### src/rtl/glitch_pkg.sv
// Shared definitions for the glitch sweep sequencer.
//
// Contents:
//   sweep_state_t       - sequencer state encoding.
//   DELAY_W, CNT_W      - delay and hit/miss counter widths.
//   TIMER_W             - width of the shared timeout counter.
//   CLK_HZ              - system clock frequency the default timings assume.
//   *_DEF               - default ARM / WINDOW / target-reset timings.
//   sat_inc()           - saturating increment for the hit/miss counters.
package glitch_pkg;

    localparam int DELAY_W = 32;
    localparam int CNT_W   = 16;
    localparam int TIMER_W = 32;

    localparam int unsigned CLK_HZ = 48_000_000;

    // 1 s to see a trigger, 10 ms success window, 100 us target reset.
    localparam int unsigned ARM_TIMEOUT_DEF    = CLK_HZ;
    localparam int unsigned WINDOW_CYCLES_DEF  = CLK_HZ / 100;
    localparam int unsigned TGT_RST_CYCLES_DEF = CLK_HZ / 10_000;

    typedef enum logic [2:0] {
        ST_IDLE,
        ST_LOAD,
        ST_ARM,
        ST_WINDOW,
        ST_TRST,
        ST_NEXT,
        ST_DONE
    } sweep_state_t;

    function automatic logic [CNT_W-1:0] sat_inc(input logic [CNT_W-1:0] value);
        return (value == '1) ? value : value + CNT_W'(1);
    endfunction

endpackage

### src/rtl/sweep_timer.sv
// Loadable down-counter with a zero flag, shared by the ARM, WINDOW and
// target-reset timeouts of the sweep sequencer.
//
// Ports:
//   clk         in   system clock
//   rst         in   asynchronous active-low reset
//   load        in   load load_value this cycle (wins over counting)
//   load_value  in   value to load; the count reaches zero load_value
//                    cycles later
//   zero        out  count is zero (counter sticks at zero)
module sweep_timer
    import glitch_pkg::*;
#(
    parameter int WIDTH = TIMER_W
) (
    input  logic             clk,
    input  logic             rst,
    input  logic             load,
    input  logic [WIDTH-1:0] load_value,
    output logic             zero
);

    logic [WIDTH-1:0] count_q;
    logic [WIDTH-1:0] count_d;

    always_comb begin
        count_d = count_q;
        if (load) begin
            count_d = load_value;
        end else if (count_q != '0) begin
            count_d = count_q - WIDTH'(1);
        end
    end

    always_ff @(posedge clk or negedge rst) begin
        if (!rst) begin
            count_q <= '0;
        end else begin
            count_q <= count_d;
        end
    end

    assign zero = (count_q == '0);

endmodule

### src/rtl/glitch_sweep_sequencer.sv
// Glitch campaign sequencer: steps the trigger delay from sweep_start to
// sweep_end (inclusive) by sweep_step, running `repeats` attempts per delay.
// Each attempt loads the delay, arms the trigger detector, opens the success
// window after a trigger, then holds the target in reset before the next one.
//
// Optional build macro GLITCH_STOP_ON_HIT_EN: when defined, a success inside
// the window ends the sweep on the next cycle without resetting the target,
// leaving it in its glitched state for inspection.
//
// Ports:
//   clk, rst                     clock, asynchronous active-low reset
//   start                        one-cycle pulse, begins a sweep from IDLE
//   abort                        level, returns to IDLE on the next cycle
//   sweep_start/end/step,repeats sweep parameters, captured on start
//   trigger, success             detector pulses (ignored while unarmed)
//   delay, set_delay             delay value and its load strobe
//   trigger_arm, success_arm     detector arm levels
//   target_rst_n                 active-low target reset
//   busy, done                   activity level, completion pulse
//   hit, hit_delay               success pulse and the delay that produced it
//   hit_count, miss_count        saturating per-sweep counters
module glitch_sweep_sequencer
    import glitch_pkg::*;
#(
    parameter int unsigned ARM_TIMEOUT    = ARM_TIMEOUT_DEF,
    parameter int unsigned WINDOW_CYCLES  = WINDOW_CYCLES_DEF,
    parameter int unsigned TGT_RST_CYCLES = TGT_RST_CYCLES_DEF,
    parameter int unsigned REPEAT_W       = 8
) (
    input  logic                clk,
    input  logic                rst,
    input  logic                start,
    input  logic                abort,
    input  logic [DELAY_W-1:0]  sweep_start,
    input  logic [DELAY_W-1:0]  sweep_end,
    input  logic [15:0]         sweep_step,
    input  logic [REPEAT_W-1:0] repeats,
    input  logic                trigger,
    input  logic                success,
    output logic [DELAY_W-1:0]  delay,
    output logic                set_delay,
    output logic                trigger_arm,
    output logic                success_arm,
    output logic                target_rst_n,
    output logic                busy,
    output logic                done,
    output logic                hit,
    output logic [DELAY_W-1:0]  hit_delay,
    output logic [CNT_W-1:0]    hit_count,
    output logic [CNT_W-1:0]    miss_count
);

    sweep_state_t        state_q, state_d;
    logic [DELAY_W-1:0]  delay_q, delay_d;
    logic [DELAY_W-1:0]  end_q, end_d;
    logic [15:0]         step_q, step_d;
    logic [REPEAT_W-1:0] rep_q, rep_d;
    logic [REPEAT_W-1:0] rep_init_q, rep_init_d;
    logic [DELAY_W-1:0]  hit_delay_q, hit_delay_d;
    logic [CNT_W-1:0]    hit_count_q, hit_count_d;
    logic [CNT_W-1:0]    miss_count_q, miss_count_d;
    logic                set_delay_q, set_delay_d;
    logic                trigger_arm_q, trigger_arm_d;
    logic                success_arm_q, success_arm_d;
    logic                target_rst_n_q, target_rst_n_d;
    logic                busy_q, busy_d;
    logic                done_q, done_d;
    logic                hit_q, hit_d;

    logic [REPEAT_W-1:0] rep_norm;
    logic [REPEAT_W-1:0] rep_dec;
    logic [DELAY_W:0]    next_sum;
    logic                timer_load;
    logic [TIMER_W-1:0]  timer_value;
    logic                timer_zero;

    assign rep_norm = (repeats == '0) ? REPEAT_W'(1) : repeats;
    assign rep_dec  = rep_q - REPEAT_W'(1);
    // One extra bit so a step past 0xFFFFFFFF ends the sweep instead of wrapping.
    assign next_sum = {1'b0, delay_q} + {{(DELAY_W - 15){1'b0}}, step_q};

    sweep_timer #(.WIDTH(TIMER_W)) u_timer (
        .clk        (clk),
        .rst        (rst),
        .load       (timer_load),
        .load_value (timer_value),
        .zero       (timer_zero)
    );

    // Next-state logic. Timeouts are loaded with N-1 on entry so each timed
    // state lasts exactly N cycles; all outputs are registered copies of what
    // the next state implies, so they line up with the state register.
    always_comb begin
        state_d      = state_q;
        delay_d      = delay_q;
        end_d        = end_q;
        step_d       = step_q;
        rep_d        = rep_q;
        rep_init_d   = rep_init_q;
        hit_delay_d  = hit_delay_q;
        hit_count_d  = hit_count_q;
        miss_count_d = miss_count_q;
        hit_d        = 1'b0;
        timer_load   = 1'b0;
        timer_value  = '0;

        if (abort) begin
            state_d = ST_IDLE;
        end else begin
            case (state_q)
                ST_IDLE: begin
                    if (start) begin
                        end_d        = sweep_end;
                        step_d       = (sweep_step == '0) ? 16'd1 : sweep_step;
                        rep_d        = rep_norm;
                        rep_init_d   = rep_norm;
                        hit_delay_d  = '0;
                        hit_count_d  = '0;
                        miss_count_d = '0;
                        if (sweep_start > sweep_end) begin
                            state_d = ST_DONE;
                        end else begin
                            delay_d = sweep_start;
                            state_d = ST_LOAD;
                        end
                    end
                end
                ST_LOAD: begin
                    state_d     = ST_ARM;
                    timer_load  = 1'b1;
                    timer_value = TIMER_W'(ARM_TIMEOUT - 1);
                end
                ST_ARM: begin
                    if (trigger) begin
                        state_d     = ST_WINDOW;
                        timer_load  = 1'b1;
                        timer_value = TIMER_W'(WINDOW_CYCLES - 1);
                    end else if (timer_zero) begin
                        miss_count_d = sat_inc(miss_count_q);
                        state_d      = ST_TRST;
                        timer_load   = 1'b1;
                        timer_value  = TIMER_W'(TGT_RST_CYCLES - 1);
                    end
                end
                ST_WINDOW: begin
                    if (success) begin
                        hit_d       = 1'b1;
                        hit_delay_d = delay_q;
                        hit_count_d = sat_inc(hit_count_q);
                    end
`ifdef GLITCH_STOP_ON_HIT_EN
                    if (success) begin
                        state_d = ST_DONE;
                    end else if (timer_zero) begin
                        state_d     = ST_TRST;
                        timer_load  = 1'b1;
                        timer_value = TIMER_W'(TGT_RST_CYCLES - 1);
                    end
`else
                    if (timer_zero) begin
                        state_d     = ST_TRST;
                        timer_load  = 1'b1;
                        timer_value = TIMER_W'(TGT_RST_CYCLES - 1);
                    end
`endif
                end
                ST_TRST: begin
                    if (timer_zero) begin
                        state_d = ST_NEXT;
                    end
                end
                ST_NEXT: begin
                    if (rep_dec != '0) begin
                        rep_d   = rep_dec;
                        state_d = ST_LOAD;
                    end else begin
                        rep_d = rep_init_q;
                        if (next_sum[DELAY_W] || (next_sum[DELAY_W-1:0] > end_q)) begin
                            state_d = ST_DONE;
                        end else begin
                            delay_d = next_sum[DELAY_W-1:0];
                            state_d = ST_LOAD;
                        end
                    end
                end
                ST_DONE: begin
                    state_d = ST_IDLE;
                end
                default: begin
                    state_d = ST_IDLE;
                end
            endcase
        end

        set_delay_d    = (state_d == ST_LOAD);
        trigger_arm_d  = (state_d == ST_ARM);
        success_arm_d  = (state_d == ST_WINDOW);
        target_rst_n_d = (state_d != ST_TRST);
        busy_d         = !((state_d == ST_IDLE) || (state_d == ST_DONE));
        done_d         = (state_d == ST_DONE);
    end

    // State and registered outputs; everything returns to idle values on reset.
    always_ff @(posedge clk or negedge rst) begin
        if (!rst) begin
            state_q        <= ST_IDLE;
            delay_q        <= '0;
            end_q          <= '0;
            step_q         <= '0;
            rep_q          <= '0;
            rep_init_q     <= '0;
            hit_delay_q    <= '0;
            hit_count_q    <= '0;
            miss_count_q   <= '0;
            set_delay_q    <= 1'b0;
            trigger_arm_q  <= 1'b0;
            success_arm_q  <= 1'b0;
            target_rst_n_q <= 1'b1;
            busy_q         <= 1'b0;
            done_q         <= 1'b0;
            hit_q          <= 1'b0;
        end else begin
            state_q        <= state_d;
            delay_q        <= delay_d;
            end_q          <= end_d;
            step_q         <= step_d;
            rep_q          <= rep_d;
            rep_init_q     <= rep_init_d;
            hit_delay_q    <= hit_delay_d;
            hit_count_q    <= hit_count_d;
            miss_count_q   <= miss_count_d;
            set_delay_q    <= set_delay_d;
            trigger_arm_q  <= trigger_arm_d;
            success_arm_q  <= success_arm_d;
            target_rst_n_q <= target_rst_n_d;
            busy_q         <= busy_d;
            done_q         <= done_d;
            hit_q          <= hit_d;
        end
    end

    assign delay        = delay_q;
    assign set_delay    = set_delay_q;
    assign trigger_arm  = trigger_arm_q;
    assign success_arm  = success_arm_q;
    assign target_rst_n = target_rst_n_q;
    assign busy         = busy_q;
    assign done         = done_q;
    assign hit          = hit_q;
    assign hit_delay    = hit_delay_q;
    assign hit_count    = hit_count_q;
    assign miss_count   = miss_count_q;

endmodule

### config.mk
export PLATFORM = ihp-sg13g2
export DESIGN_NAME = glitch_sweep_sequencer
export DESIGN_NICKNAME = d
export VERILOG_FILES = /design/src/rtl/glitch_pkg.sv /design/src/rtl/sweep_timer.sv /design/src/rtl/glitch_sweep_sequencer.sv
export SDC_FILE = /design/constraint.sdc
export NUM_CORES = 1
export LEC_CHECK = 0
export ABC_AREA = 1
export BUFFER_PORTS_ARGS = -buffer_cell sg13g2_buf_4
export CORE_UTILIZATION = 45
export DETAILED_ROUTE_END_ITERATION = 12
export GPL_ROUTABILITY_DRIVEN = 0
export HOLD_SLACK_MARGIN = 0.12
export PLACE_DENSITY_LB_ADDON = 0.2
export SYNTH_ARGS = -nofsm -noshare
export SYNTH_HDL_FRONTEND = slang
export SYNTH_SLANG_ARGS = --single-unit
### constraint.sdc
create_clock -name clk -period 4.3 [get_ports clk]
set_input_delay 0.43 -clock clk [delete_from_list [all_inputs] [get_ports clk]]
set_output_delay 0.43 -clock clk [all_outputs]
set_load 0.01 [all_outputs]
### ihp-sg13g2_excerpts/config.mk
# From ihp-sg13g2/config.mk (excerpt)
# The design's config.mk overrides what is set with ?=.
export DONT_USE_CELLS += \
sg13g2_lgcp_1 \
sg13g2_sighold \
sg13g2_slgcp_1 \
sg13g2_dfrbp_2
export IO_PLACER_V ?= Metal2
export IO_PLACER_H ?= Metal3
export CORE_MARGIN ?= 17.5
export PLACE_DENSITY ?= 0.65
export MIN_ROUTING_LAYER    ?= Metal2
export MAX_ROUTING_LAYER    ?= Metal5
### ihp-sg13g2_excerpts/tech.lef
# From ihp-sg13g2/lef/sg13g2_tech.lef (excerpt)
LAYER Metal1
  TYPE ROUTING ;
  DIRECTION HORIZONTAL ;
  PITCH 0.42 ;
  WIDTH 0.16 ;
END Metal1
LAYER Metal2
  TYPE ROUTING ;
  DIRECTION VERTICAL ;
  PITCH 0.48 ;
  WIDTH 0.20 ;
END Metal2
LAYER Metal3
  TYPE ROUTING ;
  DIRECTION HORIZONTAL ;
  PITCH 0.42 ;
  WIDTH 0.20 ;
END Metal3
LAYER Metal4
  TYPE ROUTING ;
  DIRECTION VERTICAL ;
  PITCH 0.48 ;
  WIDTH 0.20 ;
END Metal4
LAYER Metal5
  TYPE ROUTING ;
  DIRECTION HORIZONTAL ;
  PITCH 0.42 ;
  WIDTH 0.20 ;
END Metal5
# From ihp-sg13g2/lef/sg13g2_stdcell.lef (excerpt)
SITE CoreSite
  CLASS CORE ;
  SIZE 0.48 BY 3.78 ;
END CoreSite
### ihp-sg13g2_excerpts/setRC.tcl
# From ihp-sg13g2/setRC.tcl (excerpt)
# Resistance in kohm and capacitance in pF, per um of wire. Final timing uses extracted values instead.
set_layer_rc -layer Metal2 -resistance 2.53519E-03 -capacitance 1.69121E-04
set_layer_rc -layer Metal3 -resistance 1.54329E-03 -capacitance 1.82832E-04
set_layer_rc -layer Metal4 -resistance 6.31424E-04 -capacitance 1.66454E-04
set_layer_rc -layer Metal5 -resistance 6.84051E-04 -capacitance 8.57431E-05
set_wire_rc -signal -resistance 2.07259E-03 -capacitance 1.73072E-04
set_wire_rc -clock -resistance 2.48603E-03 -capacitance 1.44812E-04
### ihp-sg13g2_excerpts/cells.lib
/* An excerpt, not the whole library; the values are those that the flow read. Cells: for some kinds
   of gate, the type with the most total area after synthesis. Some cells of the worst setup path
   after layout are included. Some of that path's arcs have their delay table, in full. Other cells,
   attributes and tables are omitted. */
/* ihp-sg13g2/lib/sg13g2_stdcell_typ_1p20V_25C.lib */
library (sg13g2_stdcell_typ_1p20V_25C) {
  delay_model : table_lookup;
  capacitive_load_unit (1,pf);
  leakage_power_unit : "1pW";
  time_unit : "1ns";
  voltage_unit : "1V";
  nom_temperature : 25;
  nom_voltage : 1.2;
  operating_conditions (sg13g2_stdcell_typ_1p20V_25C) {
    process : 1;
    temperature : 25;
    voltage : 1.2;
  }
  lu_table_template (TIMING_DELAY_7x7ds1) {
    variable_1 : input_net_transition;
    variable_2 : total_output_net_capacitance;
  }
  cell (sg13g2_buf_1) {
    area : 7.2576;
    pin (X) {
      direction : "output";
      function : "A";
      max_capacitance : 0.3;
      timing () {
        related_pin : "A";
        timing_sense : positive_unate;
        timing_type : combinational;
        cell_rise (TIMING_DELAY_7x7ds1) {
          index_1 ("0.0186, 0.0966, 0.174, 0.3294, 0.6408, 1.263, 2.5074");
          index_2 ("0.001, 0.0234, 0.039, 0.0648, 0.108, 0.18, 0.3");
          values ( \
            "0.0497009, 0.115315, 0.158891, 0.230819, 0.350969, 0.551218, 0.884669", \
            "0.0829743, 0.149228, 0.192875, 0.26469, 0.385024, 0.585176, 0.91895", \
            "0.103788, 0.170779, 0.214343, 0.286279, 0.406452, 0.606907, 0.940268", \
            "0.132908, 0.202704, 0.246186, 0.317797, 0.437829, 0.63809, 0.971759", \
            "0.172056, 0.249008, 0.292117, 0.363637, 0.483223, 0.683356, 1.01661", \
            "0.224761, 0.315172, 0.358203, 0.429152, 0.5489, 0.747993, 1.08054", \
            "0.295565, 0.406667, 0.45348, 0.525325, 0.64542, 0.845755, 1.1786" \
          );
        }
      }
    }
    pin (A) {
      direction : "input";
      capacitance : 0.00226339;
      rise_capacitance : 0.00229273;
      fall_capacitance : 0.00223405;
    }
  }
  cell (sg13g2_dfrbpq_1) {
    area : 48.9888;
    cell_leakage_power : 510.516;
    pin (Q) {
      direction : "output";
      function : "IQ";
      max_capacitance : 0.3;
    }
    pin (CLK) {
      direction : "input";
      capacitance : 0.00276968;
      rise_capacitance : 0.00296935;
      fall_capacitance : 0.00253673;
    }
    pin (D) {
      direction : "input";
      capacitance : 0.00141962;
      rise_capacitance : 0.00140953;
      fall_capacitance : 0.00142972;
    }
    pin (RESET_B) {
      direction : "input";
      capacitance : 0.00508666;
      rise_capacitance : 0.00509659;
      fall_capacitance : 0.00507838;
    }
    ff (IQ,IQN) {
      clear : "RESET_B'";
      clocked_on : "CLK";
      next_state : "D";
    }
  }
  cell (sg13g2_inv_1) {
    area : 5.4432;
    cell_leakage_power : 63.0032;
    pin (Y) {
      direction : "output";
      function : "!(A)";
      max_capacitance : 0.3;
    }
    pin (A) {
      direction : "input";
      capacitance : 0.00286745;
      rise_capacitance : 0.0029192;
      fall_capacitance : 0.00281571;
    }
  }
  cell (sg13g2_nand2_1) {
    area : 7.2576;
    cell_leakage_power : 81.2456;
    pin (Y) {
      direction : "output";
      function : "!(A*B)";
      max_capacitance : 0.3;
    }
    pin (A) {
      direction : "input";
      capacitance : 0.00288593;
      rise_capacitance : 0.00292764;
      fall_capacitance : 0.00284422;
    }
    pin (B) {
      direction : "input";
      capacitance : 0.00297812;
      rise_capacitance : 0.00309603;
      fall_capacitance : 0.0028602;
    }
  }
  cell (sg13g2_nor2_1) {
    area : 7.2576;
    cell_leakage_power : 82.9235;
    pin (Y) {
      direction : "output";
      function : "!(A+B)";
      max_capacitance : 0.3;
    }
    pin (A) {
      direction : "input";
      capacitance : 0.00304068;
      rise_capacitance : 0.00301218;
      fall_capacitance : 0.00306918;
    }
    pin (B) {
      direction : "input";
      capacitance : 0.00291906;
      rise_capacitance : 0.00299277;
      fall_capacitance : 0.00284534;
    }
  }
  cell (sg13g2_nor2_2) {
    area : 10.8864;
    pin (Y) {
      direction : "output";
      function : "!(A+B)";
      max_capacitance : 0.3;
      timing () {
        related_pin : "B";
        timing_sense : negative_unate;
        timing_type : combinational;
        cell_rise (TIMING_DELAY_7x7ds1) {
          index_1 ("0.0186, 0.0966, 0.174, 0.3294, 0.6408, 1.263, 2.5074");
          index_2 ("0.001, 0.0234, 0.039, 0.0648, 0.108, 0.18, 0.3");
          values ( \
            "0.0310609, 0.0993172, 0.144975, 0.219761, 0.344584, 0.552478, 0.899323", \
            "0.0515849, 0.133242, 0.179925, 0.255235, 0.380412, 0.588677, 0.935714", \
            "0.062146, 0.161613, 0.212425, 0.289809, 0.415365, 0.623506, 0.970105", \
            "0.0767924, 0.204997, 0.266687, 0.354271, 0.486423, 0.696637, 1.04305", \
            "0.0960221, 0.26652, 0.346924, 0.456857, 0.612191, 0.839146, 1.19266", \
            "0.121341, 0.34647, 0.454533, 0.599503, 0.797765, 1.07213, 1.46405", \
            "0.153764, 0.45101, 0.594452, 0.790402, 1.05603, 1.41106, 1.90204" \
          );
        }
      }
    }
    pin (A) {
      direction : "input";
      capacitance : 0.00580332;
      rise_capacitance : 0.0057576;
      fall_capacitance : 0.00584904;
    }
    pin (B) {
      direction : "input";
      capacitance : 0.00560432;
      rise_capacitance : 0.00575112;
      fall_capacitance : 0.00545751;
    }
  }
  cell (sg13g2_o21ai_1) {
    area : 9.072;
    cell_leakage_power : 126.64;
    pin (Y) {
      direction : "output";
      function : "!((A1+A2)*B1)";
      max_capacitance : 0.3;
    }
    pin (A1) {
      direction : "input";
      capacitance : 0.00337155;
      rise_capacitance : 0.00346418;
      fall_capacitance : 0.00327892;
    }
    pin (A2) {
      direction : "input";
      capacitance : 0.0033406;
      rise_capacitance : 0.00352754;
      fall_capacitance : 0.00315366;
    }
    pin (B1) {
      direction : "input";
      capacitance : 0.00320963;
      rise_capacitance : 0.00329962;
      fall_capacitance : 0.00311964;
    }
  }
}
Word-level counts from Yosys, hierarchy flattened
Index checks and enable logic that the tools add are counted.

operators by class
  add/sub/neg operators = 5
  magnitude comparators = 2
  equal/unequal tests = 21
  multiplexer cells = 43
  bitwise gates (word level) = 1
  reduce and logical (&&, ||, !) cells = 20

operator list
  kind                   count
  $mux 32                8
  $pmux 32 s2            2
  $mux 16                7
  $pmux 26 s3            1
  $gt 32x32->1           2
  $pmux 16 s2            2
  $add 32x16->33         1
  $add 16x1->16 const B  2
  $eq 16x16->1 const B   2
  $logic_not 32->1       1
  $reduce_bool 32->1     1
  $sub 32x1->32 const B  1
  $mux 26                1
  $mux 3                 8
  $mux 8                 3
  $mux 19                1
  $ne 2x2->1 const B     9
  $pmux 3 s6             1
  $logic_not 16->1       1
  $pmux 8 s2             1
  $mux 13                1
  $eq 3x2->1 const B     4
  $reduce_and 6->1       2
  $eq 3x3->1 const B     3
  15 further kinds       27

word-level totals
  flip-flop bits (word level) = 202
  bits of input ports = 94
  output and inout port bits = 103
  logic and storage cells = 109

Longest topological paths before layout
  word-level depth = 10
  gate-level depth with buffers = 37
  gate-level depth less buffers = 36

By module
A second synthesis with hierarchy kept.

second synthesis, totals
  cell total of the unflattened synthesis = 1611
  area total of the unflattened synthesis = 21603.4 sq um

modules (own cells, without submodules)
  module                  instances  cells an instance  area each (sq um)  sequential area each (sq um)
  glitch_sweep_sequencer  1          1367               18235.9            8328.1
  sweep_timer             1          244                3367.5             1567.6

Worst setup path after synthesis
No wires, ideal clock.

  kind = reg2reg
  start = reg u_timer.count_q[0]
  end = reg busy_q (netlist: busy)
  library setup time = 0.122 ns
  arrival = 2.843 ns
  data required time = 4.178 ns
  slack = 1.334 ns
  cell stages (with the launch flop) = 36
  path buffers = 0
  clock period less this slack = 2.966 ns
  path through = dfrbpq_1 > nor3_2 > nand2b_2 > nor3_2 > nand2_2 > nor2_2 > nand2_2 > inv_2 > nand3_1 > nor2_2 > nand2b_2 > nor2_2 > nand2b_2 > nor2_2 > nand2b_2 > nor2_2 > nand2b_2 > nor2_2 > nand2b_2 > nor2_2 > nand2_2 > nor2_2 > nand3b_1 > nor2_1 > nand2_2 > inv_2 > nand3_1 > nor2_2 > nor2_1 > nor3_1 > and2_1 > nand2_1 > nand2_1 > nand2_2 > nor2b_1 > nor2_1

on the way
  cells in the longest elaborated chain, start to end = 8
  elaborated cells between the ends (all ways) = 10
  classes of those cells = eq/ne (1); mux (5); reduce/logical (4)

ends and longest elaborated chain
  element                                        line                                                          text
  start, declared                                sweep_timer.sv:23                                             logic [WIDTH-1:0] count_q;
  start signal, assigned                         sweep_timer.sv:39                                             count_q <= count_d;
  $logic_not 32->1 (*)                           sweep_timer.sv:43                                             assign zero = (count_q == '0);
  $mux 3                                         glitch_sweep_sequencer.sv:138, glitch_sweep_sequencer.sv:160
  $mux 3                                         glitch_sweep_sequencer.sv:134                                 if (trigger) begin
  $pmux 3 s6 (*)                                 glitch_sweep_sequencer.sv:110                                 case (state_q)
  $mux 3 (*)                                     glitch_sweep_sequencer.sv:107                                 if (abort) begin
  $eq 3x3->1 or $logic_not 3->1 (tied branches)  glitch_sweep_sequencer.sv:199                                 busy_d = !((state_d == ST_IDLE) || (state_d == ST_DONE));
  $logic_or 1x1->1 (*)                           glitch_sweep_sequencer.sv:199
  $logic_not 1->1 (*)                            glitch_sweep_sequencer.sv:199
  named net busy_d                               glitch_sweep_sequencer.sv:66                                  logic busy_q, busy_d;
  end signal, assigned                           glitch_sweep_sequencer.sv:236                                 busy_q <= busy_d;
  end, declared                                  glitch_sweep_sequencer.sv:66

The timed path passes the listed nets; every way through them passes the cells marked *.
A chain may end at the register's enable or synchronous reset.

The excerpt's cells in the synthesized netlist
cells by type
  cell type         count  total area (sq um)
  dfrbpq_1          202    9895.7
  nand2_1           298    2162.8
  o21ai_1           142    1288.2
  inv_1             211    1148.5
  nor2_1            150    1088.6
  buf_1             45     326.6
  nor2_2            11     119.8
  other types (24)  482    5115.9
  all cells         1541   21146.1

Slew, load and delay along the final worst setup path
With extracted wires. A load is pins plus wire; the timer also models wire resistance, so a delay can differ from the table's value at that load.

start of the path
  kind = reg2reg
  clock arrival at the launching flip-flop = 0.2965 ns

arc by arc
  cell type       timing arc  edges         input wire delay (ns)  input transition (ns)  load (pF)  cell delay (ns)  output arrival (ns)
  dfrbpq_1        CLK -> Q    rise -> fall  0.0000                 0.0250                 0.0210     0.2060           0.5026
  nor3_2          B -> Y      fall -> rise  0.0002                 0.0719                 0.0069     0.1084           0.6112
  nand2b_2        B -> Y      rise -> fall  0.0000                 0.0825                 0.0165     0.0846           0.6958
  nor3_2          C -> Y      fall -> rise  0.0002                 0.0686                 0.0102     0.1034           0.7993
  nand2_2         A -> Y      rise -> fall  0.0001                 0.1024                 0.0153     0.0879           0.8873
  nor2_2          B -> Y      fall -> rise  0.0002                 0.0680                 0.0113     0.0792           0.9667
  nand2_2         A -> Y      rise -> fall  0.0002                 0.0691                 0.0128     0.0707           1.0376
  inv_2           A -> Y      fall -> rise  0.0001                 0.0561                 0.0116     0.0437           1.0813
  nand3_1         A -> Y      rise -> fall  0.0001                 0.0362                 0.0152     0.1373           1.2187
  nor2_2          B -> Y      fall -> rise  0.0002                 0.1457                 0.0163     0.1215           1.3404
  nand2b_2        B -> Y      rise -> fall  0.0001                 0.1019                 0.0129     0.0814           1.4220
  nor2_2          B -> Y      fall -> rise  0.0001                 0.0618                 0.0111     0.0764           1.4984
  [9 not listed]  -           -             -                      -                      -          -                -
  nor2_2          B -> Y      fall -> rise  0.0001                 0.0493                 0.0180     0.0950           2.3491
  nand3b_1        B -> Y      rise -> fall  0.0002                 0.0928                 0.0140     0.1633           2.5126
  nor2_1          B -> Y      fall -> rise  0.0001                 0.1406                 0.0064     0.1028           2.6155
  nand2_2         A -> Y      rise -> fall  0.0000                 0.0873                 0.0247     0.1076           2.7231
  nor3_2          C -> Y      fall -> rise  0.0002                 0.0920                 0.0105     0.1122           2.8355
  nand2b_2        B -> Y      rise -> fall  0.0001                 0.1074                 0.0307     0.1309           2.9664
  o21ai_1         A2 -> Y     fall -> rise  0.0004                 0.1141                 0.0084     0.1474           3.1143
  and2_1          A -> X      rise -> rise  0.0000                 0.1241                 0.0234     0.1758           3.2901
  buf_1           A -> X      rise -> rise  0.0003                 0.1036                 0.0224     0.1481           3.4385
  buf_1           A -> X      rise -> rise  0.0002                 0.0988                 0.0333     0.1773           3.6159
  nand4_1         A -> Y      rise -> fall  0.0004                 0.1414                 0.0050     0.1292           3.7455
  o21ai_1         B1 -> Y     fall -> rise  0.0001                 0.1072                 0.0039     0.0647           3.8103

at the end point
  arrival = 3.8103 ns
  data required time = 4.4635 ns
  slack = 0.6532 ns

==> metrics.yaml <==
timing:
  slew_viol_final: 0
  rsz0062_at_grt: "false"
  min_period_ns: 3.65
  post-route-period-util: 0.848
  max-slew-margin-rel: 0.802
  finalSetupViolations: 0
  hold_violations: 0
  drv_fanout: 0
  fin_skew_ns: 0.0102
  worstMarginPinSlew_ns: 0.498
  setup_tns_ns: 0
  clock.fmax_mhz: 274
die:
  pin_count: 197
  row_count: 56
  die_h_um: 252
  start_util: 0.461
  dieArea_um2: 63400
  nWellTaps: 0
  core_um2: 45800
  die_x_um: 252
cts:
  cts_buffers: 31
  clk_latency_ns: 0.30
  clkSinkCount: 202
  cts_buffer_depth: 3
  cts_tree: "built"
  cts.clk_slew.worst_paths_ns: 0.03
  htreeDepth: 2
  root_buffer: "buf_8"
route:
  drtIter0Drc: 504
  antenna_left: 0
  via_per_inst: 5.89
  wirelength_um: 47300
  wire_per_inst_um: 25.9
  vias: 10800
  drc: 0
  drtPass1Iterations: 5
cells_and_area:
  layout_common_cells: "nand2_1 (298), inv_1 (211), dfrbpq_1 (202)"
  final_common_cell: "nand2_1"
  syn_to_final_growth_pct: 22.1
  diodes: 0
  drive_gt1_frac: 0.143
  design_area_um2: 25800
  nets: 1921
placement:
  dpl-instance-area_um2: 24400
  port_buffers: 196
  dp_hpwl_um: 39200
synthesis:
  syn_nets: 1635
  yosys_warnings: 1
  syn-cell-area_um2: 21100
  ys_types: 31
  syn_inst: 1541
  syn_area_per_cell_um2: 13.7
  ys_seq_area_frac: 0.468
  ys_ff_latch: 202
worst_hold_path:
  hold-path-endpoint: "hit"
  whs_path_depth: 2
  min_path_type: "in2reg"
  hp-start: "abort"
grt:
  grt_pass1_vias: 10900
  grtUsageTotal: 0.0976
  grt_max_degree: 9
  grt_pass1_wl_um: 72700
  gr-total-overflow: 0
  antenna_found_initial: 0
status:
  status: "finished, final reports clean"
worst_setup_path:
  ff2ff_path_depth: 32
  path_buf_inv: 3
  path_common_cell: "nor2_2"
  critPathCaptureType: "flop"
  r2r_end: "miss_count[7]"
  cp.arrival_ns: 3.81
  cpMaxStageDelayCell: "dfrbpq_1"
  cp_max_fo: 8
  critical_path_depth: 32
  r2r_slack_ns: 0.65
  critical_path_class: "reg2reg"
  crit_required_ns: 4.46
  startpoint_type: "flop"
  slowest_delay_ns: 0.21
  crit_family: "simple AND/OR/NAND/NOR gates"
  rr_startpoint: "u_timer.count_q[0]"
power_and_ir_drop:
  clkPwrFrac: 0.211
  power_density_nw_per_um2: 297
  ir_drop_mv: 6.49
  leakage_uw: 1.41
  p_comb_frac: 0.320
  internal_power_uw: 5390
  p_sw_uw: 2270
  seqPwrFrac: 0.470
  sw_frac_of_total: 0.296
flow_run:
  drv_cap: 0
## what timing repair did
| action | CTS | global route |
|---|---|---|
| gates resized for setup | 0 | 1 |
| hold buffers | 0 | 0 |
| setup buffers | 0 | 0 |
| setup endpoints to repair | 0 | 1 |
## worst max-delay path by stage
stage                     slack, ns               start             to
final                          0.65  u_timer.count_q[0]  miss_count[7]
after CTS                      0.47            delay[0]       delay[3]
after global routing           0.14            delay[0]       delay[3]
after detailed placement       0.49            delay[0]       delay[4]
after global placement         0.60            delay[0]       delay[3]
after floorplan                1.33  u_timer.count_q[0]           busy
## cell usage after synthesis, drive strengths merged
cell type    n  area share
a221oi       6      0.0041
xor2        10      0.0069
and3         1     0.00060
mux2        15       0.013
dfrbpq     202        0.47
nand3b      10      0.0060
o21ai      142       0.061
xnor2       25       0.017
a22oi       19      0.0097
nor3        71       0.031
and2        15      0.0064
nand4       23       0.012
a21oi       95       0.041
inv        214       0.056
nand2b      33       0.016
buf         51       0.019
nand3       52       0.022
nand2      304        0.11
nor4        17      0.0088
nor2b       34       0.015
a21o        41       0.025
nor2       161       0.057
## state kept, by name (all words and copies together) (netlist names)
name and count:
delay 32, end_q 32, hit_delay 32, u_timer.count_q 32, hit_count 16, miss_count 16, step_q 16, rep_init_q 8
rep_q 8, state_q 3, busy 1, done 1, hit 1, set_delay 1, success_arm 1, target_rst_n 1
trigger_arm 1
## routing by layer
layer / global-route usage / up-vias / routed length [um]
Metal4: 0 / 0 / 881
Metal5: 0 / - / 0
Metal3: 0.162 / 155 / 21400
Metal2: 0.235 / 4870 / 25000
Metal1: - / 5748 / -
## area by class of cell
type	instances	area, um^2
inverter	214	1170
multi-input combinational	1074	9680
sequential	202	9900
fill	2576	20000
timing repair buffer	304	3650
clock buffer	34	1430
## worst register-to-register path: cells and delay by family, from the launching register on
kind	cells	stage delay (ns)
AOI/OAI and AO/OA	2	0.21
DFF	1	0.21
and+or+nand+nor	27	2.72
buffers and inverters	3	0.37
## power by group through the flow
stage	Clock (uW)	Combinational [uW]	Sequential (uW)
finish	1610	2450	3600
global placement	0	2390	3610
floorplan	0	1640	3550
CTS	1630	2450	3600
detailed placement	0	2430	3620
global route	1690	2750	3660
## through the flow
stage | instances | utilization | hold slack, ns | power (uW) | setup WS [ns]
finish | 1828 | 0.564 | 0.278 | 7660 | 0.653
global route | 1828 | 0.564 | 0.241 | 8100 | 0.136
CTS | 1828 | 0.564 | 0.254 | 7680 | 0.468
detailed placement | 1794 | 0.532 | 0.294 | 6050 | 0.493
global placement | 1794 | 0.532 | 0.293 | 6000 | 0.604
floorplan | 1541 | - | 0.276 | 5190 | 1.33
## logic make-up (layout without fill, tap and decap cells)
kind of cell    after synthesis  after routing  synth area share
compound gates              303            303             0.140
xor+xnor                     35             35            0.0240
buf+inv                     265            552            0.0745
flops                       202            202             0.468
mux                          15             15            0.0129
simple gates                721            721             0.280
Note: power is estimated with default switching activity, not from simulation.
